[src/rtl/cpi_pixel_packer_if.sv]
// ---------------------------------------------------------------------------
// cpi_pixel_packer_if
// Word bus between the CPI pixel packer and the uDMA RX linear channel.
//   data_rx_data_o     [31:0]  packed little-endian word (packer -> channel)
//   data_rx_valid_o            word available            (packer -> channel)
//   data_rx_datasize_o [1:0]   transfer size, 2'b10      (packer -> channel)
//   data_rx_ready_i            channel accepts the word  (channel -> packer)
// Modports: master = packer side, slave = RX channel side.
// ---------------------------------------------------------------------------
interface cpi_pixel_packer_if;
  logic [31:0] data_rx_data_o;
  logic        data_rx_valid_o;
  logic [1:0]  data_rx_datasize_o;
  logic        data_rx_ready_i;

  modport master (
    output data_rx_data_o,
    output data_rx_valid_o,
    output data_rx_datasize_o,
    input  data_rx_ready_i
  );

  modport slave (
    input  data_rx_data_o,
    input  data_rx_valid_o,
    input  data_rx_datasize_o,
    output data_rx_ready_i
  );
endinterface

[src/rtl/cpi_pixel_packer.sv]
// ---------------------------------------------------------------------------
// cpi_pixel_packer
// Packs a synchronised camera pixel stream into 32-bit little-endian words,
// with frame delimiting, partial-word flush at end of frame and a small word
// FIFO for elasticity. The camera cannot be stalled, so dropped words set a
// sticky overflow flag instead.
//
// Ports:
//   sys_clk_i, rst_i      clock, asynchronous active-high reset
//   pix_data_i [9:0]      pixel sample, qualified by pix_valid_i
//   pix_valid_i           pixel present this cycle
//   sof_i / eof_i         first / last pixel of frame
//   cfg_en_i              packer enable (0 forces IDLE)
//   cfg_format_i [1:0]    0: [7:0], 1: [9:2], 2: 16-bit zero-extended, 3: as 0
//   cfg_clr_i             clears overflow_o (a simultaneous set wins)
//   rx                    word bus (master modport) toward the RX channel
//   frame_evt_o           one-cycle pulse after each accepted end of frame
//   overflow_o            sticky word-drop flag
//   frame_pix_cnt_o[23:0] pixels of current frame (only with CPI_PACKER_STATS_EN)
//
// Optional feature macro: CPI_PACKER_STATS_EN
// ---------------------------------------------------------------------------
module cpi_pixel_packer #(
  parameter int FIFO_DEPTH = 4,
  parameter int DATA_WIDTH = 10
) (
  input  logic                  sys_clk_i,
  input  logic                  rst_i,
  input  logic [DATA_WIDTH-1:0] pix_data_i,
  input  logic                  pix_valid_i,
  input  logic                  sof_i,
  input  logic                  eof_i,
  input  logic                  cfg_en_i,
  input  logic [1:0]            cfg_format_i,
  input  logic                  cfg_clr_i,
  cpi_pixel_packer_if.master    rx,
  output logic                  frame_evt_o,
`ifdef CPI_PACKER_STATS_EN
  output logic [23:0]           frame_pix_cnt_o,
`endif
  output logic                  overflow_o
);

  localparam int PTR_W = $clog2(FIFO_DEPTH);

  typedef enum logic [1:0] {S_IDLE, S_WAIT_SOF, S_ACTIVE} state_t;

  state_t       state_q, state_d;
  logic [1:0]   fmt_q, fmt_d;
  logic [31:0]  acc_q, acc_d;
  logic [1:0]   lane_q, lane_d;
  logic         evt_q, evt_d;
  logic         ovf_q, ovf_d;
  logic [PTR_W:0] wr_ptr_q, wr_ptr_d, rd_ptr_q, rd_ptr_d;
  logic [31:0]  mem_q [FIFO_DEPTH];

  // Pixel acceptance: start opens a frame (also restarts on a missing EOF),
  // cont appends to the running frame.
  logic start, cont, take;
  assign start = cfg_en_i && pix_valid_i && sof_i &&
                 (state_q == S_WAIT_SOF || state_q == S_ACTIVE);
  assign cont  = cfg_en_i && pix_valid_i && !sof_i && (state_q == S_ACTIVE);
  assign take  = start || cont;

  logic [1:0]  fmt_eff;
  logic        is16;
  logic [1:0]  lane_base;
  logic [31:0] acc_base;
  logic [15:0] lane_val;
  logic [4:0]  shift;
  logic [31:0] word;
  logic        full_word;
  logic        push, pop, push_ok, fifo_empty, fifo_full;

  // ---------------- state register ----------------
  always_ff @(posedge sys_clk_i or posedge rst_i) begin
    if (rst_i) begin
      state_q  <= S_IDLE;
      fmt_q    <= 2'd0;
      acc_q    <= 32'd0;
      lane_q   <= 2'd0;
      evt_q    <= 1'b0;
      ovf_q    <= 1'b0;
      wr_ptr_q <= '0;
      rd_ptr_q <= '0;
      for (int i = 0; i < FIFO_DEPTH; i++) mem_q[i] <= 32'd0;
    end else begin
      state_q  <= state_d;
      fmt_q    <= fmt_d;
      acc_q    <= acc_d;
      lane_q   <= lane_d;
      evt_q    <= evt_d;
      ovf_q    <= ovf_d;
      wr_ptr_q <= wr_ptr_d;
      rd_ptr_q <= rd_ptr_d;
      if (push_ok) mem_q[wr_ptr_q[PTR_W-1:0]] <= word;
    end
  end

  // ---------------- next-state logic ----------------
  always_comb begin
    state_d = state_q;
    if (!cfg_en_i) begin
      state_d = S_IDLE;
    end else begin
      case (state_q)
        S_IDLE:     state_d = S_WAIT_SOF;
        S_WAIT_SOF,
        S_ACTIVE:   if (take) state_d = eof_i ? S_WAIT_SOF : S_ACTIVE;
        default:    state_d = S_IDLE;
      endcase
    end
  end

  // ---------------- datapath / outputs ----------------
  always_comb begin
    // A new frame uses the format presented with its SOF pixel; mid-frame
    // format changes are ignored until then.
    fmt_eff   = start ? ((cfg_format_i == 2'd3) ? 2'd0 : cfg_format_i) : fmt_q;
    is16      = (fmt_eff == 2'd2);
    lane_base = start ? 2'd0 : lane_q;
    acc_base  = start ? 32'd0 : acc_q;
    case (fmt_eff)
      2'd1:    lane_val = {8'd0, pix_data_i[9:2]};
      2'd2:    lane_val = {6'd0, pix_data_i};
      default: lane_val = {8'd0, pix_data_i[7:0]};
    endcase
    shift     = is16 ? {lane_base[0], 4'd0} : {lane_base, 3'd0};
    word      = acc_base | ({16'd0, lane_val} << shift);
    full_word = is16 ? lane_base[0] : (lane_base == 2'd3);
    push      = take && (full_word || eof_i);

    fmt_d  = fmt_q;
    acc_d  = acc_q;
    lane_d = lane_q;
    evt_d  = 1'b0;
    if (!cfg_en_i || state_q == S_IDLE) begin
      acc_d  = 32'd0;
      lane_d = 2'd0;
    end else if (take) begin
      fmt_d = fmt_eff;
      evt_d = eof_i;
      if (push) begin
        acc_d  = 32'd0;
        lane_d = 2'd0;
      end else begin
        acc_d  = word;
        lane_d = lane_base + 2'd1;
      end
    end

    // FIFO with an extra wrap bit on each pointer to tell full from empty.
    fifo_empty = (wr_ptr_q == rd_ptr_q);
    fifo_full  = (wr_ptr_q[PTR_W] != rd_ptr_q[PTR_W]) &&
                 (wr_ptr_q[PTR_W-1:0] == rd_ptr_q[PTR_W-1:0]);
    pop        = !fifo_empty && rx.data_rx_ready_i;
    // A push into a full FIFO still fits if the head leaves in the same cycle.
    push_ok    = push && (!fifo_full || pop);
    wr_ptr_d   = wr_ptr_q + (PTR_W+1)'(push_ok);
    rd_ptr_d   = rd_ptr_q + (PTR_W+1)'(pop);

    if (push && !push_ok) ovf_d = 1'b1;
    else if (cfg_clr_i)   ovf_d = 1'b0;
    else                  ovf_d = ovf_q;
  end

  assign rx.data_rx_data_o     = mem_q[rd_ptr_q[PTR_W-1:0]];
  assign rx.data_rx_valid_o    = !fifo_empty;
  assign rx.data_rx_datasize_o = 2'b10;
  assign frame_evt_o           = evt_q;
  assign overflow_o            = ovf_q;

`ifdef CPI_PACKER_STATS_EN
  logic [23:0] cnt_q, cnt_d;
  always_ff @(posedge sys_clk_i or posedge rst_i) begin
    if (rst_i) cnt_q <= 24'd0;
    else       cnt_q <= cnt_d;
  end
  always_comb begin
    cnt_d = cnt_q;
    if (start)                             cnt_d = 24'd1;
    else if (cont && cnt_q != 24'hFFFFFF)  cnt_d = cnt_q + 24'd1;
  end
  assign frame_pix_cnt_o = cnt_q;
`endif

endmodule

[src/flat_wrapper.sv]
// flat-port wrapper written by rule: the top's interface ports become plain ports
module cpi_pixel_packer_flat 
#(
  parameter int FIFO_DEPTH = 4,
  parameter int DATA_WIDTH = 10
)
  (sys_clk_i, rst_i, pix_data_i, pix_valid_i, sof_i, eof_i, cfg_en_i, cfg_format_i, cfg_clr_i, frame_evt_o, overflow_o, rx_data_rx_data_o, rx_data_rx_valid_o, rx_data_rx_datasize_o, rx_data_rx_ready_i);
  cpi_pixel_packer_if rx_i ();
  input  logic sys_clk_i;
  input  logic rst_i;
  input  logic [DATA_WIDTH-1:0] pix_data_i;
  input  logic pix_valid_i;
  input  logic sof_i;
  input  logic eof_i;
  input  logic cfg_en_i;
  input  logic [1:0] cfg_format_i;
  input  logic cfg_clr_i;
  output logic frame_evt_o;
  output logic overflow_o;
  output wire logic [$bits(rx_i.data_rx_data_o)-1:0] rx_data_rx_data_o;
  output wire logic [$bits(rx_i.data_rx_valid_o)-1:0] rx_data_rx_valid_o;
  output wire logic [$bits(rx_i.data_rx_datasize_o)-1:0] rx_data_rx_datasize_o;
  input wire logic [$bits(rx_i.data_rx_ready_i)-1:0] rx_data_rx_ready_i;
  assign rx_data_rx_data_o = rx_i.data_rx_data_o;
  assign rx_data_rx_valid_o = rx_i.data_rx_valid_o;
  assign rx_data_rx_datasize_o = rx_i.data_rx_datasize_o;
  assign rx_i.data_rx_ready_i = rx_data_rx_ready_i;
  cpi_pixel_packer #(.FIFO_DEPTH(FIFO_DEPTH), .DATA_WIDTH(DATA_WIDTH)) u_core (.sys_clk_i(sys_clk_i), .rst_i(rst_i), .pix_data_i(pix_data_i), .pix_valid_i(pix_valid_i), .sof_i(sof_i), .eof_i(eof_i), .cfg_en_i(cfg_en_i), .cfg_format_i(cfg_format_i), .cfg_clr_i(cfg_clr_i), .rx(rx_i), .frame_evt_o(frame_evt_o), .overflow_o(overflow_o));
endmodule
[config.mk]
export PLATFORM = ihp-sg13g2
export DESIGN_NAME = cpi_pixel_packer_flat
export DESIGN_NICKNAME = d
export VERILOG_FILES = /design/src/rtl/cpi_pixel_packer_if.sv /design/src/rtl/cpi_pixel_packer.sv /design/src/flat_wrapper.sv
export SDC_FILE = /design/constraint.sdc
export NUM_CORES = 1
export LEC_CHECK = 0
export BUFFER_PORTS_ARGS = -buffer_cell sg13g2_buf_2
export CAP_MARGIN = 20
export CORE_MARGIN = 30
export CORE_UTILIZATION = 40
export DETAILED_ROUTE_END_ITERATION = 10
export REMOVE_ABC_BUFFERS = 1
export SKIP_LAST_GASP = 1
export SLEW_MARGIN = 5
export SYNTH_ARGS = -nofsm -noshare
export SYNTH_HDL_FRONTEND = slang
export SYNTH_SLANG_ARGS = --single-unit
[constraint.sdc]
create_clock -name sys_clk_i -period 6.7 [get_ports sys_clk_i]
set_input_delay 1.005 -clock sys_clk_i [delete_from_list [all_inputs] [get_ports sys_clk_i]]
set_output_delay 1.005 -clock sys_clk_i [all_outputs]
set_load 0.01 [all_outputs]
## Yosys cells after proc, flatten, opt, wreduce, memory -nomap -nowiden

Cells that the tools add are included.

- Add/sub/neg operators: 3
- $lt $le $gt $ge: 3
- Equal/unequal tests: 10
- Shifts and indexed selects: 1
- Muxes and demuxes: 27
- Bitwise gates (word level): 4
- Reductions and logical operators: 26

Operators with widths:

| cell | number |
|---|---|
| two-way mux 32 bit | 7 |
| bitwise mux 128 bit | 1 |
| binary-select mux 32 bit (select 2 bit) | 1 |
| demux 32 bit (select 2 bit) | 1 |
| OR 32 bit | 1 |
| << shifter 10 x 5 -> 32 bit | 1 |
| one-hot mux 10 bit (2 select lines) | 1 |
| two-way mux 2 bit | 9 |
| logical AND 1 bit | 11 |
| == test 2 bit (second input constant) | 4 |
| adder 3 x 1 -> 3 bit | 2 |
| >= comparator 3 bit (second input constant) | 2 |
| NOT 2 -> 3 bit | 2 |
| logical NOT 1 bit | 5 |
| logical OR 1 bit | 5 |
| two-way mux 1 bit | 5 |
| two-way mux 5 bit | 1 |
| == test 2 x 1 -> 1 bit (second input constant) | 2 |
| one-hot mux 2 bit (2 select lines) | 1 |
| nonzero test 2 bit | 2 |
| == test 3 bit | 1 |
| less-than comparator 3 x 1 -> 1 bit (second input constant) | 1 |
| != test 3 x 2 -> 1 bit (second input constant) | 1 |
| adder 2 x 1 -> 2 bit (second input constant) | 1 |
| 6 further kinds | 6 |

- Register bits: 174
- Bits of input ports: 20
- Output and inout bits: 37

## Longest topological paths before layout

Gate-level depths: netlist of run 1.

- Depth in word-level cells: 12
- Mapped depth: 10

## Least setup slack after synthesis of run 1

No wires, ideal clock.

- Path kind: input to register
- Start point: input port sof_i
- End point: register u_core.mem_q[18] in the netlist's numbering
- Arrival time: 2.058 ns
- Data required time: 6.582 ns
- Setup slack: 4.524 ns
- Cell stages on the path: 9
- Path buffers: 3
- Cell sequence: and3_1 nand2_2 buf_4 mux2_1 buf_8 mux2_1 buf_4 o21ai_1 mux2_1

- Cells in the longest elaborated chain, start to end: 8

RTL lines:

| item | line | RTL |
|---|---|---|
| from (decl) | flat_wrapper.sv:13 | `input logic sof_i;` |
| logical AND 1 bit (2 in a row) | cpi_pixel_packer.sv:60 | `assign start = cfg_en_i && pix_valid_i && sof_i &&` |
| two-way mux 2 bit (on tied branches) | cpi_pixel_packer.sv:119, cpi_pixel_packer.sv:121 |  |
| == test 2 bit (tied with other cells) | cpi_pixel_packer.sv:120, cpi_pixel_packer.sv:123 |  |
| one-hot mux 10 bit (2 select lines) (tied with other cells) | cpi_pixel_packer.sv:123 | `case (fmt_eff)` |
| << shifter 10 x 5 -> 32 bit / logical OR 1 bit (equally long branches) | cpi_pixel_packer.sv:129, cpi_pixel_packer.sv:131 |  |
| OR 32 bit / logical AND 1 bit (equally long branches) | cpi_pixel_packer.sv:129, cpi_pixel_packer.sv:131 |  |
| bitwise mux 128 bit / logical AND 1 bit (equally long branches) | cpi_pixel_packer.sv:96, cpi_pixel_packer.sv:158 |  |
| to (signal, indexed assignment) | cpi_pixel_packer.sv:96 | `if (push_ok) mem_q[wr_ptr_q[PTR_W-1:0]] <= word;` |
| to (decl) | cpi_pixel_packer.sv:55 | `logic [31:0] mem_q [FIFO_DEPTH];` |

Parallel ways exist; a longest one is shown, timed or not.
A chain may end at the register's enable or synchronous reset.

## Final worst setup path of run 1

- Start point: register u_core.rd_ptr_q[0]
- End point: output port rx_data_rx_data_o[6]

- Cells in the longest elaborated chain, start to end: 4

RTL lines:

| item | line | RTL |
|---|---|---|
| from (decl) | cpi_pixel_packer.sv:54 | `logic [PTR_W:0] wr_ptr_q, wr_ptr_d, rd_ptr_q, rd_ptr_d;` |
| from (signal assigned) | cpi_pixel_packer.sv:95 | `rd_ptr_q <= rd_ptr_d;` |
| NOT 2 -> 3 bit (implied by the code) | cpi_pixel_packer.sv:167 | `assign rx.data_rx_data_o = mem_q[rd_ptr_q[PTR_W-1:0]];` |
| binary-select mux 32 bit (select 2 bit) | cpi_pixel_packer.sv:167 |  |
| two-way mux 32 bit (implied by the code) (2 in a row) | cpi_pixel_packer.sv:167 |  |
| to (decl) | flat_wrapper.sv:20 | `output wire logic [$bits(rx_i.data_rx_data_o)-1:0] rx_data_rx_data_o;` |

Every way passes these cells. The select of a mux whose other input is x is not followed.

==> results of run 1 <==
routing by layer:
layer	global-route usage, %	vias to the layer above	share of wire (%)
Metal1	-	2608	-
Metal5	0	-	0.13
Metal2	14.1	2467	55
Metal3	8.87	68	44
Metal4	0	4	1.1
state kept, by name, summed over array words and instances, names as in the netlist:
signal and cells:
u_core.state_q 2, u_core.mem_q 128, u_core.fmt_q 2, u_core.lane_q 2
u_core.rd_ptr_q 3, u_core.acc_q 32, u_core.frame_evt_o 1, u_core.overflow_o 1
u_core.wr_ptr_q 3
cell usage in the layout, fill, tap and decap left out, drive strengths merged, types with 2 or more instances in the layout:
master | netlist | layout
a21oi | 5 | 5
nand4 | 2 | 2
and2 | 12 | 12
xnor2 | 5 | 5
nand2b | 5 | 5
nand3b | 4 | 4
inv | 19 | 33
a21o | 3 | 3
nor3 | 3 | 3
nor4 | 2 | 2
or2 | 3 | 3
mux4 | 32 | 32
nor2b | 2 | 2
a221oi | 3 | 3
xor2 | 5 | 5
buf | 51 | 170
o21ai | 66 | 66
mux2 | 138 | 138
nand3 | 2 | 2
and3 | 2 | 2
nor2 | 7 | 7
nand2 | 67 | 67
dfrbpq | 174 | 174
worst max-delay path, cell delays in order, from the launching register on:
cell      delay, ns
dfrbpq_1       0.30
buf_1          0.35
buf_1          0.32
buf_1          0.30
mux4_1         0.29
buf_2          0.09
per-stage QoR:
stage / util [%] / instances / power (mW)
after global placement: 41.7 / 687 / 2.08
final: 46.0 / 750 / 3.13
after floorplan: - / 566 / 2.01
after detailed placement: 41.7 / 687 / 2.09
after global routing: 46.0 / 750 / 3.22
after CTS: 46.0 / 750 / 3.14
how the worst min path moves through the flow:
stage | startpoint | slack (ns) | to
finish | u_core.acc_q[28]$_DFFE_PP0P_ | 0.27 | u_core.acc_q[28]$_DFFE_PP0P_
global route | u_core.acc_q[25]$_DFFE_PP0P_ | 0.28 | u_core.acc_q[25]$_DFFE_PP0P_
CTS | u_core.acc_q[25]$_DFFE_PP0P_ | 0.27 | u_core.acc_q[25]$_DFFE_PP0P_
detailed placement | u_core.acc_q[28]$_DFFE_PP0P_ | 0.27 | u_core.acc_q[28]$_DFFE_PP0P_
global placement | u_core.acc_q[29]$_DFFE_PP0P_ | 0.26 | u_core.acc_q[29]$_DFFE_PP0P_
floorplan | u_core.acc_q[24]$_DFFE_PP0P_ | 0.25 | u_core.acc_q[24]$_DFFE_PP0P_
synth_stat cells, drive strengths merged:
master  count
a21o        3
a21oi       5
a221oi      3
a22oi       1
and2       12
and3        2
buf        51
dfrbpq    174
inv        19
mux2      138
mux4       32
nand2      67
nand2b      5
nand3       2
nand3b      4
nand4       2
nor2        7
nor2b       2
nor3        3
nor4        2
o21ai      66
or2         3
or3         1
or4         1
tiehi       1
tielo       1
xnor2       5
xor2        5
power groups by stage:
stage | Sequential [mW] | Combinational (mW) | Clock, mW
global placement | 1.60 | 0.482 | 0
floorplan | 1.64 | 0.365 | 0
finish | 1.59 | 0.485 | 1.05
detailed placement | 1.60 | 0.490 | 0
global route | 1.59 | 0.516 | 1.11
CTS | 1.59 | 0.493 | 1.06
logic make-up after synthesis:
group,count (synthesis),synth area share (%)
AO/OA/AOI/OAI,78,4.98
multiplexers,170,25.0
buffers and inverters,70,5.41
other,2,0.0974
flip-flops,174,57.2
AND/OR/NAND/NOR,113,6.33
XOR/XNOR,10,0.974
area by class of cell:
| type | count | area share (%) |
|---|---|---|
| Clock inverter | 14 | 0.455 |
| Tie cell | 2 | 0.0866 |
| Inverter | 19 | 0.617 |
| Multi-Input combinational cell | 371 | 33.2 |
| Clock buffer | 49 | 8.98 |
| Timing Repair Buffer | 121 | 5.83 |
| Sequential cell | 174 | 50.9 |
==> impl_results.md, run 1 <==
* Area delta synth->final at 12.4%
* Max Fclk at 330 MHz
* P_leak at 1350 nW
* Antenna Cells at 0
* Metal3 WL at 11700 µm
* Power Density at 187 nW/µm²
* Status: complete, but fails checks
* Core Area at 36400 µm²
* Drt pass-1 iters at 5
* Tcrit/Tclk final at 45.3%
* Switch share at 18.1%
* Die Y at 253 µm
* I/O Buffers at 54
* PnR worst setup slack at 3.67 ns
* Top Ports at 57
* Critical Path Start Type: flop
* CP startpoint: u_core.rd_ptr_q[0]$_DFF_PP0_
* Slew margin rel. at 81.3%
* Max-fanout violation count at 1
* Gpl congestion at 0.495
* Grt ovf at 0
* Setup bufs post-CTS at 0
* CTS Root Cell: buf_8
* DR iter-0 viols at 197
* Tap Count at 0
* Psw at 0.568 mW
* Starting Density at 41.0%
* Violated checks: max-fanout violations
* Reg2Reg Depth at 9
* Dpl ws at 3.52 ns
* Layout cell share with drive strength beyond 1 at 14.3%
* Setup violators final at 0
* Reg clk slew, reported paths at 0.03 ns
* All-layer global routing usage at 5.61%
* Clk sinks at 174
* RSZ-0062 raised after global routing: false
* Post-route minimum period at 3.03 ns
* Clock Latency Late Sink at 0.38 ns
* Yosys top cell area share at 57.2%
* Max Cap Viol at 0
* Gate Count Post-Synth at 617
* DRC violations left at 0
* FF+latch area at 8520 µm²
* Synth area leader: dfrbpq_1
* Routed wire length at 26900 µm
* Comb pwr share at 15.5%
* Setup tns final at 0 ns
* Initial antenna violation count at 0
* R2r startpoint: u_core.state_q[1]$_DFFE_PP0P_
* Metal2 Routed Length at 14900 µm
* Seq pwr share at 50.8%
* Num CTS Buffers at 49
* Final Max Slew Viols at 0
* Crit path kind: flop to primary output
* Die Area at 64000 µm²
* Avg Cell Area, Syn at 24.1 µm²
* WP data required at 5.69 ns
* Worst EP arrival at 2.03 ns
* TritonCTS clock tree: done
* Design Area, Final at 16800 µm²
* Worst hold path cell count at 1
* Worst Tran Pin Value at 0.468 ns
* Rows at 50
* Nets at 758
* Die width at 253 µm
* Post_cts resized at 0
* H-tree level count at 5
* Area of the multi-input gates at 5550 µm²
* Worst hold path class: flop to flop
* Worst-path maximum fanout at 7
* Hold WS at 0.270 ns
* Critical Path Sink Type: primary output
* Final HPWL DP at 20100 µm
* Clock network fraction of design power at 33.7%
* R2R Setup Slk at 4.25 ns
* Post-DR wirelength/cell at 35.9 µm
* Post-synthesis sequential area ratio at 57.2%
* DR vias/cell at 6.86
* Worst setup endpoint: rx_data_rx_data_o[6]
* Pin count of the biggest net entering global routing at 17
* Post-Route Skew at 0.0108 ns
* Final number of hold-violating endpoints at 0
* Via count at 5147
* Netlist cell types at 35
* Ys Warns at 1
* Detail Route Antenna Nets at 0
* Synth top area cells: dfrbpq_1 (57%), mux2_1 (17%), mux4_1 (8.2%)
* Hold-fix buffers, CTS at 0
* Yosys reg bits at 174
* Placed cell areas at 15200 µm²
* Maximum vdd ir drop at 4.17 mV
* Layout fillers at 2007
* DR WL Metal4 at 298 µm
* Cell Area, Synth at 14900 µm²
* Worst reg2reg path endpoint: u_core.mem_q[76]$_DFFE_PP0P_
* Number of global-route vias before repair at 5670
* Pint at 2.56 mW
* First-pass GRT wire length at 41800 µm
* Clk buf depth at 3
Note: power is estimated with default switching activity, not from simulation.
==> inputs of run 2 (changes only) <==
- clock period: 6.7 -> 3.1 ns (I/O delays scaled with it)
==> impl_results.md, run 2 (synthesis results as in run 1) <==
* DR iter-0 viols at 290 (+47%)
* Setup violators final at 0 (unchanged)
* Max Fclk at 412 MHz
* Area of the multi-input gates at 5550 µm² (unchanged)
* Crit path kind: flop to primary output
* TritonCTS clock tree: done
* Layout fillers at 2001 (-0.30%)
* All-layer global routing usage at 5.74% (+0.13 points)
* Starting Density at 41.0% (unchanged)
* Grt ovf at 0 (unchanged)
* Worst Tran Pin Value at 0.535 ns (+0.0669 ns)
* Max-fanout violation count at 1 (unchanged)
* Detail Route Antenna Nets at 0 (unchanged)
* Top reg by flops: u_core.mem_q
* Worst EP arrival at 1.96 ns (-0.07 ns)
* I/O Buffers at 54 (unchanged)
* Gpl congestion at 0.495 (-0.16%)
* Die width at 253 µm (unchanged)
* Placed cell areas at 15200 µm² (+0.32%)
* DRC violations left at 0 (unchanged)
* Final HPWL DP at 20700 µm (+2.8%)
* Pin count of the biggest net entering global routing at 17 (unchanged)
* Via count at 5216 (+1.3%)
* Max Cap Viol at 0 (unchanged)
* Commonest cells after routing, fill and taps aside: dfrbpq_1 (174), mux2_1 (138), buf_1 (70)
* Hold-fix buffers, CTS at 0 (unchanged)
* Setup bufs post-CTS at 0 (unchanged)
* Number of global-route vias before repair at 5757 (+1.5%)
* Clk sinks at 174 (unchanged)
* Core Area at 36400 µm² (unchanged)
* Nets at 764 (+0.79%)
* Slew margin rel. at 78.7% (-2.7 points)
* Power Density at 402 nW/µm² (+120%)
* Commonest non-fill, non-tap cell in the layout: dfrbpq_1
* Final number of hold-violating endpoints at 0 (unchanged)
* Dpl ws at 0.745 ns (-2.78 ns)
* Tcrit/Tclk final at 78.3%
* Worst-path maximum fanout at 8 (+1)
* CTS Root Cell: buf_8
* Top Ports at 57 (unchanged)
* Post-DR wirelength/cell at 36.4 µm (+1.4%)
* Post-Route Skew at 0.0175 ns (+0.00677 ns)
* Rows at 50 (unchanged)
* Drt pass-1 iters at 4 (-1)
* Die Y at 253 µm (unchanged)
* Routed wire length at 27500 µm (+2.2%)
* Final Max Slew Viols at 0 (unchanged)
* Number of flip-flops in the largest register at 128 (unchanged)
* Design Area, Final at 16800 µm² (+0.29%)
* Clock Latency Late Sink at 0.38 ns (about the same)
* Critical Path Start Type: flop
* WP data required at 2.63 ns (-3.06 ns)
* First-pass GRT wire length at 42600 µm (+2.1%)
* PnR worst setup slack at 0.674 ns (-2.99 ns)
* Worst hold path class: flop to flop
* RSZ-0062 raised after global routing: false
* Die Area at 64000 µm² (unchanged)
* Clk buf depth at 3 (unchanged)
* Critical Path Sink Type: primary output
* Layout cell share with drive strength beyond 1 at 14.6% (+0.28 points)
* Biggest regs: u_core.mem_q: 128 flops, u_core.acc_q: 32 flops
* Antenna Cells at 0 (unchanged)
* Tap Count at 0 (unchanged)
* Status: complete, but fails checks
* Post_cts resized at 0 (unchanged)
* Initial antenna violation count at 0 (unchanged)
* Area delta synth->final at 12.8%
* H-tree level count at 5 (unchanged)
* Post-route minimum period at 2.43 ns
* Num CTS Buffers at 49 (unchanged)
* Maximum vdd ir drop at 3.25 mV (-22%)
* FF+latch area at 8520 µm² (unchanged)
* Reg clk slew, reported paths at 0.03 ns (about the same)
* DR vias/cell at 6.90 (+0.54%)
* Violated checks: max-fanout violations
* P_leak at 1350 nW (about the same)
-- run 2: changes by cell type in the layout (fill, tap and decap cells not counted), sizes merged --
cell	previous run	this run
buf	170	176
-- run 2: path summary, 6_finish.rpt --
check	startpoint	to	slack, ns	cells after the start
max	u_core.rd_ptr_q[0]$_DFF_PP0_	rx_data_rx_data_o[2]	0.67	5
min	u_core.acc_q[31]$_DFFE_PP0P_	u_core.acc_q[31]$_DFFE_PP0P_	0.27	1
max reg2reg	u_core.state_q[1]$_DFFE_PP0P_	u_core.mem_q[82]$_DFFE_PP0P_	0.94	8
min reg2reg	u_core.acc_q[31]$_DFFE_PP0P_	u_core.acc_q[31]$_DFFE_PP0P_	0.27	1
max in group asynchronous	rst_i	u_core.mem_q[4]$_DFFE_PP0P_	1.80	6
min in group asynchronous	rst_i	u_core.mem_q[24]$_DFFE_PP0P_	0.41	2
-- run 2: where the power goes --
part           total (mW)  internal (mW)  switching (mW)
registers            3.43           3.33          0.0991
clock network        2.27           1.54           0.723
logic                1.06          0.662           0.395
total                6.75           5.53            1.22
-- run 2: per-stage QoR --
step | hold slack [ns] | cells | setup TNS [ns] | total power [mW] | utilization, %
finish | 0.271 | 756 | 0 | 6.75 | 46.2
global route | 0.257 | 756 | 0 | 6.96 | 46.2
CTS | 0.252 | 756 | 0 | 6.79 | 46.2
detailed placement | 0.266 | 693 | 0 | 4.52 | 41.8
global placement | 0.264 | 693 | 0 | 4.50 | 41.8
floorplan | 0.255 | 566 | -92.13 | 4.33 | -
-- run 2: area by class of cell --
cell class	instances	share of cell area, %
inverter	19	0.616
clock buffer	49	8.95
tie	2	0.0864
multi-input combinational	371	33.1
timing repair buffer	127	6.10
sequential	174	50.7
clock inverter	14	0.454
-- run 2: layer usage --
layer   track usage [%]  part of all wire (%)  wire [µm]
Metal2             14.0                    53      14600
Metal3             9.36                    45      12300
Metal4           0.0666                   2.3        626
Metal5                0                     0          0
-- run 2: critical path: stages (launching register included) --
cell and delay, ns:
dfrbpq_1 0.23, buf_1 0.22, buf_1 0.33, buf_1 0.38, mux4_1 0.32, buf_2 0.10
==> inputs of run 3 (changes only) <==
- ABC_AREA: unset -> 1
- clock period: 3.1 -> 2.2 ns (I/O delays scaled with it)
==> impl_results.md, run 3 <==
* Post-layout util at 46.8% (+0.66 points)
* Crit path kind: flop to flop
* Rows at 53 (+6.0%)
* Post-route minimum period at 1.99 ns
* H-tree level count at 5 (unchanged)
* Slew margin rel. at 85.7% (+7.0 points)
* Power Density at 568 nW/µm² (+41%)
* Number of global-route vias before repair at 8375 (+45%)
* Setup violators final at 0 (unchanged)
* Number of flip-flops in the largest register at 128 (unchanged)
* Placed cell areas at 17400 µm² (+14%)
* Final HPWL DP at 27700 µm (+34%)
* Final Max Slew Viols at 0 (unchanged)
* Top Ports at 57 (unchanged)
* Commonest cells after routing, fill and taps aside: nand2_1 (481), dfrbpq_1 (174), buf_1 (136)
* Max Fclk at 503 MHz
* Critical Path Sink Type: flop
* Grt ovf at 0 (unchanged)
* Die Y at 262 µm (+3.7%)
* DRC violations left at 0 (unchanged)
* Die width at 262 µm (+3.7%)
* Layout cell share with drive strength beyond 1 at 11.4% (-3.1 points)
* Layout fillers at 2479 (+24%)
* Critical Path Start Type: flop
* Cell Area, Synth at 16400 µm² (+9.9%)
* Biggest regs: u_core.mem_q: 128 flops, u_core.acc_q: 32 flops
* Clk sinks at 174 (unchanged)
* Critical path, cell by cell: xor2_1 -> nand2_1 -> buf_1 -> nand2_1 -> inv_1 -> nand3_1 -> nand2_1 -> nand3_1 -> nor2_2 -> buf_8 -> buf_1 -> nand3_1 -> nand2_1
* Yosys reg bits at 174 (unchanged)
* DR iter-0 viols at 397 (+37%)
* Top reg by flops: u_core.mem_q
* Antenna Cells at 0 (unchanged)
* Worst hold path class: primary input to flop
* DR vias/cell at 6.11 (-11%)
* Most frequent CP cell: nand2_1
* Buf+Inv Stages, Crit Path at 4 (unchanged)
* First-pass GRT wire length at 57100 µm (+34%)
* Post-synthesis sequential area ratio at 52.1% (-5.2 points)
* Maximum vdd ir drop at 49.7 mV (+1400%)
* P_leak at 1430 nW (+6.1%)
* Final number of hold-violating endpoints at 0 (unchanged)
* RSZ-0062 raised after global routing: false
* Nets at 1345 (+76%)
* Max Cap Viol at 0 (unchanged)
* Netlist cell types at 25 (-29%)
* Max-fanout violation count at 1 (unchanged)
* Synth area leader: dfrbpq_1
* TritonCTS clock tree: done
* Power Total at 10.8 mW (+60%)
* Hold WS at 0.0879 ns (-0.183 ns)
* Initial antenna violation count at 0 (unchanged)
* Violated checks: max-fanout violations
* Clock Latency Late Sink at 0.38 ns (about the same)
* Post-Route Skew at 0.0117 ns (-0.00586 ns)
* CP max-delay cell: dfrbpq_1
* Detail Route Antenna Nets at 0 (unchanged)
* Max incr delay on CP at 0.24 ns (-0.14 ns)
* All-layer global routing usage at 7.09% (+1.4 points)
* Die Area at 68800 µm² (+7.5%)
* Critical path's top delay family: simple AND/OR/NAND/NOR gates
* Worst-path maximum fanout at 8 (unchanged)
* Tap Count at 0 (unchanged)
* Area delta synth->final at 15.8%
* Synth top area cells: dfrbpq_1 (52%), nand2_1 (21%), nand3_1 (7.1%)
* Top cells by count, synth: nand2_1 (481), dfrbpq_1 (174), nand3_1 (128), a21oi_1 (69), buf_1 (56)
* Starting Density at 40.4% (-0.51 points)
* Core Area at 40500 µm² (+11%)
* Commonest non-fill, non-tap cell in the layout: nand2_1
* Worst EP arrival at 2.24 ns (+0.28 ns)
* Post-DR wirelength/cell at 27.5 µm (-24%)
* Count leader, synth: nand2_1
* Gpl congestion at 0.490 (-0.97%)
* Gate Count Post-Synth at 1142 (+85%)
* Yosys top cell area share at 52.1% (-5.2 points)
* Drt pass-1 iters at 4 (unchanged)
* Status: complete, but fails checks
* Pin count of the biggest net entering global routing at 17 (unchanged)
* Routed wire length at 36800 µm (+34%)
* Ys Warns at 1 (unchanged)
* I/O Buffers at 54 (unchanged)
* Via count at 8171 (+57%)
* CTS Root Cell: buf_8
* Tcrit/Tclk final at 90.4%
* Worst Tran Pin Value at 0.359 ns (-0.176 ns)
* Design Area, Final at 19000 µm² (+13%)
* Avg Cell Area, Syn at 14.3 µm² (-41%)
* Num CTS Buffers at 49 (unchanged)
* Clk buf depth at 3 (unchanged)
* Top FF cell, synth: dfrbpq_1
* Reg clk slew, reported paths at 0.03 ns (about the same)
* WP data required at 2.45 ns (-0.18 ns)
==> run 3: cell types whose count changed in the layout (fill, tap and decap cells not counted), sizes merged, moves of 38 or more <==
cell,before,now
nand2,67,500
inv,33,71
nand3,2,128
mux2,138,0
a21oi,5,69
buf,176,263
==> run 3: worst reg2reg max path: stages, from the launching register on <==
cell and delay, ns:
dfrbpq_1 0.24, xor2_1 0.17, nand2_1 0.11, buf_1 0.14
nand2_1 0.11, inv_1 0.08, nand3_1 0.10, nand2_1 0.09
nand3_1 0.19, nor2_2 0.16, buf_8 0.13, buf_1 0.17
nand3_1 0.12, nand2_1 0.06
==> run 3: metal layers <==
layer / up-vias / wire length (µm) / track usage (%)
Metal2: 3803 / 18700 / 17.1
Metal3: 180 / 17000 / 11.8
Metal4: 0 / 1170 / 0.0624
Metal1: 4188 / - / -
Metal5: - / 0 / 0
==> run 3: path summary, 6_finish.rpt <==
kind / endpoint / cells after the start / startpoint / slack, ns
setup reg to reg: u_core.mem_q[100]$_DFFE_PP0P_ / 13 / u_core.state_q[0]$_DFFE_PP0P_ / 0.21
hold reg to reg: u_core.mem_q[53]$_DFFE_PP0P_ / 2 / u_core.mem_q[53]$_DFFE_PP0P_ / 0.28
hold / removal: u_core.overflow_o$_DFFE_PP0P_ / 2 / cfg_clr_i / 0.09
max in group asynchronous: u_core.mem_q[120]$_DFFE_PP0P_ / 5 / rst_i / 1.17
min in group asynchronous: u_core.mem_q[71]$_DFFE_PP0P_ / 3 / rst_i / 0.51
setup / recovery: u_core.mem_q[100]$_DFFE_PP0P_ / 13 / u_core.state_q[0]$_DFFE_PP0P_ / 0.21
==> run 3: cells by family (layout without fill, tap and decap cells) <==
kind of cell,after synthesis,in the layout,share of synthesized area [%]
buffers and inverters,139,334,6.64
AO/OA/AOI/OAI,144,144,8.36
flip-flops,174,174,52.1
AND/OR/NAND/NOR,674,674,32.1
XOR/XNOR,9,9,0.798
other,2,2,0.0886
==> run 3: report_power, final <==
group	switching, mW	internal (mW)
sequential	0.185	4.87
clock	1.05	2.18
combinational	1.70	0.794
total	2.93	7.84
==> run 3: layout make-up <==
type	count	area, µm²	share of cell area (%)
Timing Repair Buffer	214	1770	9.36
Inverter	57	321	1.69
Clock inverter	14	76.2	0.402
Tie cell	2	14.5	0.0765
Multi-Input combinational cell	827	6750	35.6
Clock buffer	49	1500	7.93
Sequential cell	174	8520	44.9
==> run 3: stage by stage <==
stage,setup WS [ns],setup TNS (ns),cells
after floorplan,-1.29,-280.63,1060
after global placement,0.131,0,1271
after detailed placement,0.0766,0,1271
after CTS,0.162,0,1334
after global routing,0.00501,0,1337
final,0.211,0,1337
==> run 3: what timing repair did <==
action | in CTS | in global routing
setup buffers | 0 | 3
gates resized for setup | 0 | 1
hold endpoints to repair | 0 | 0
hold buffers | 0 | 0
setup endpoints to repair | 0 | 35
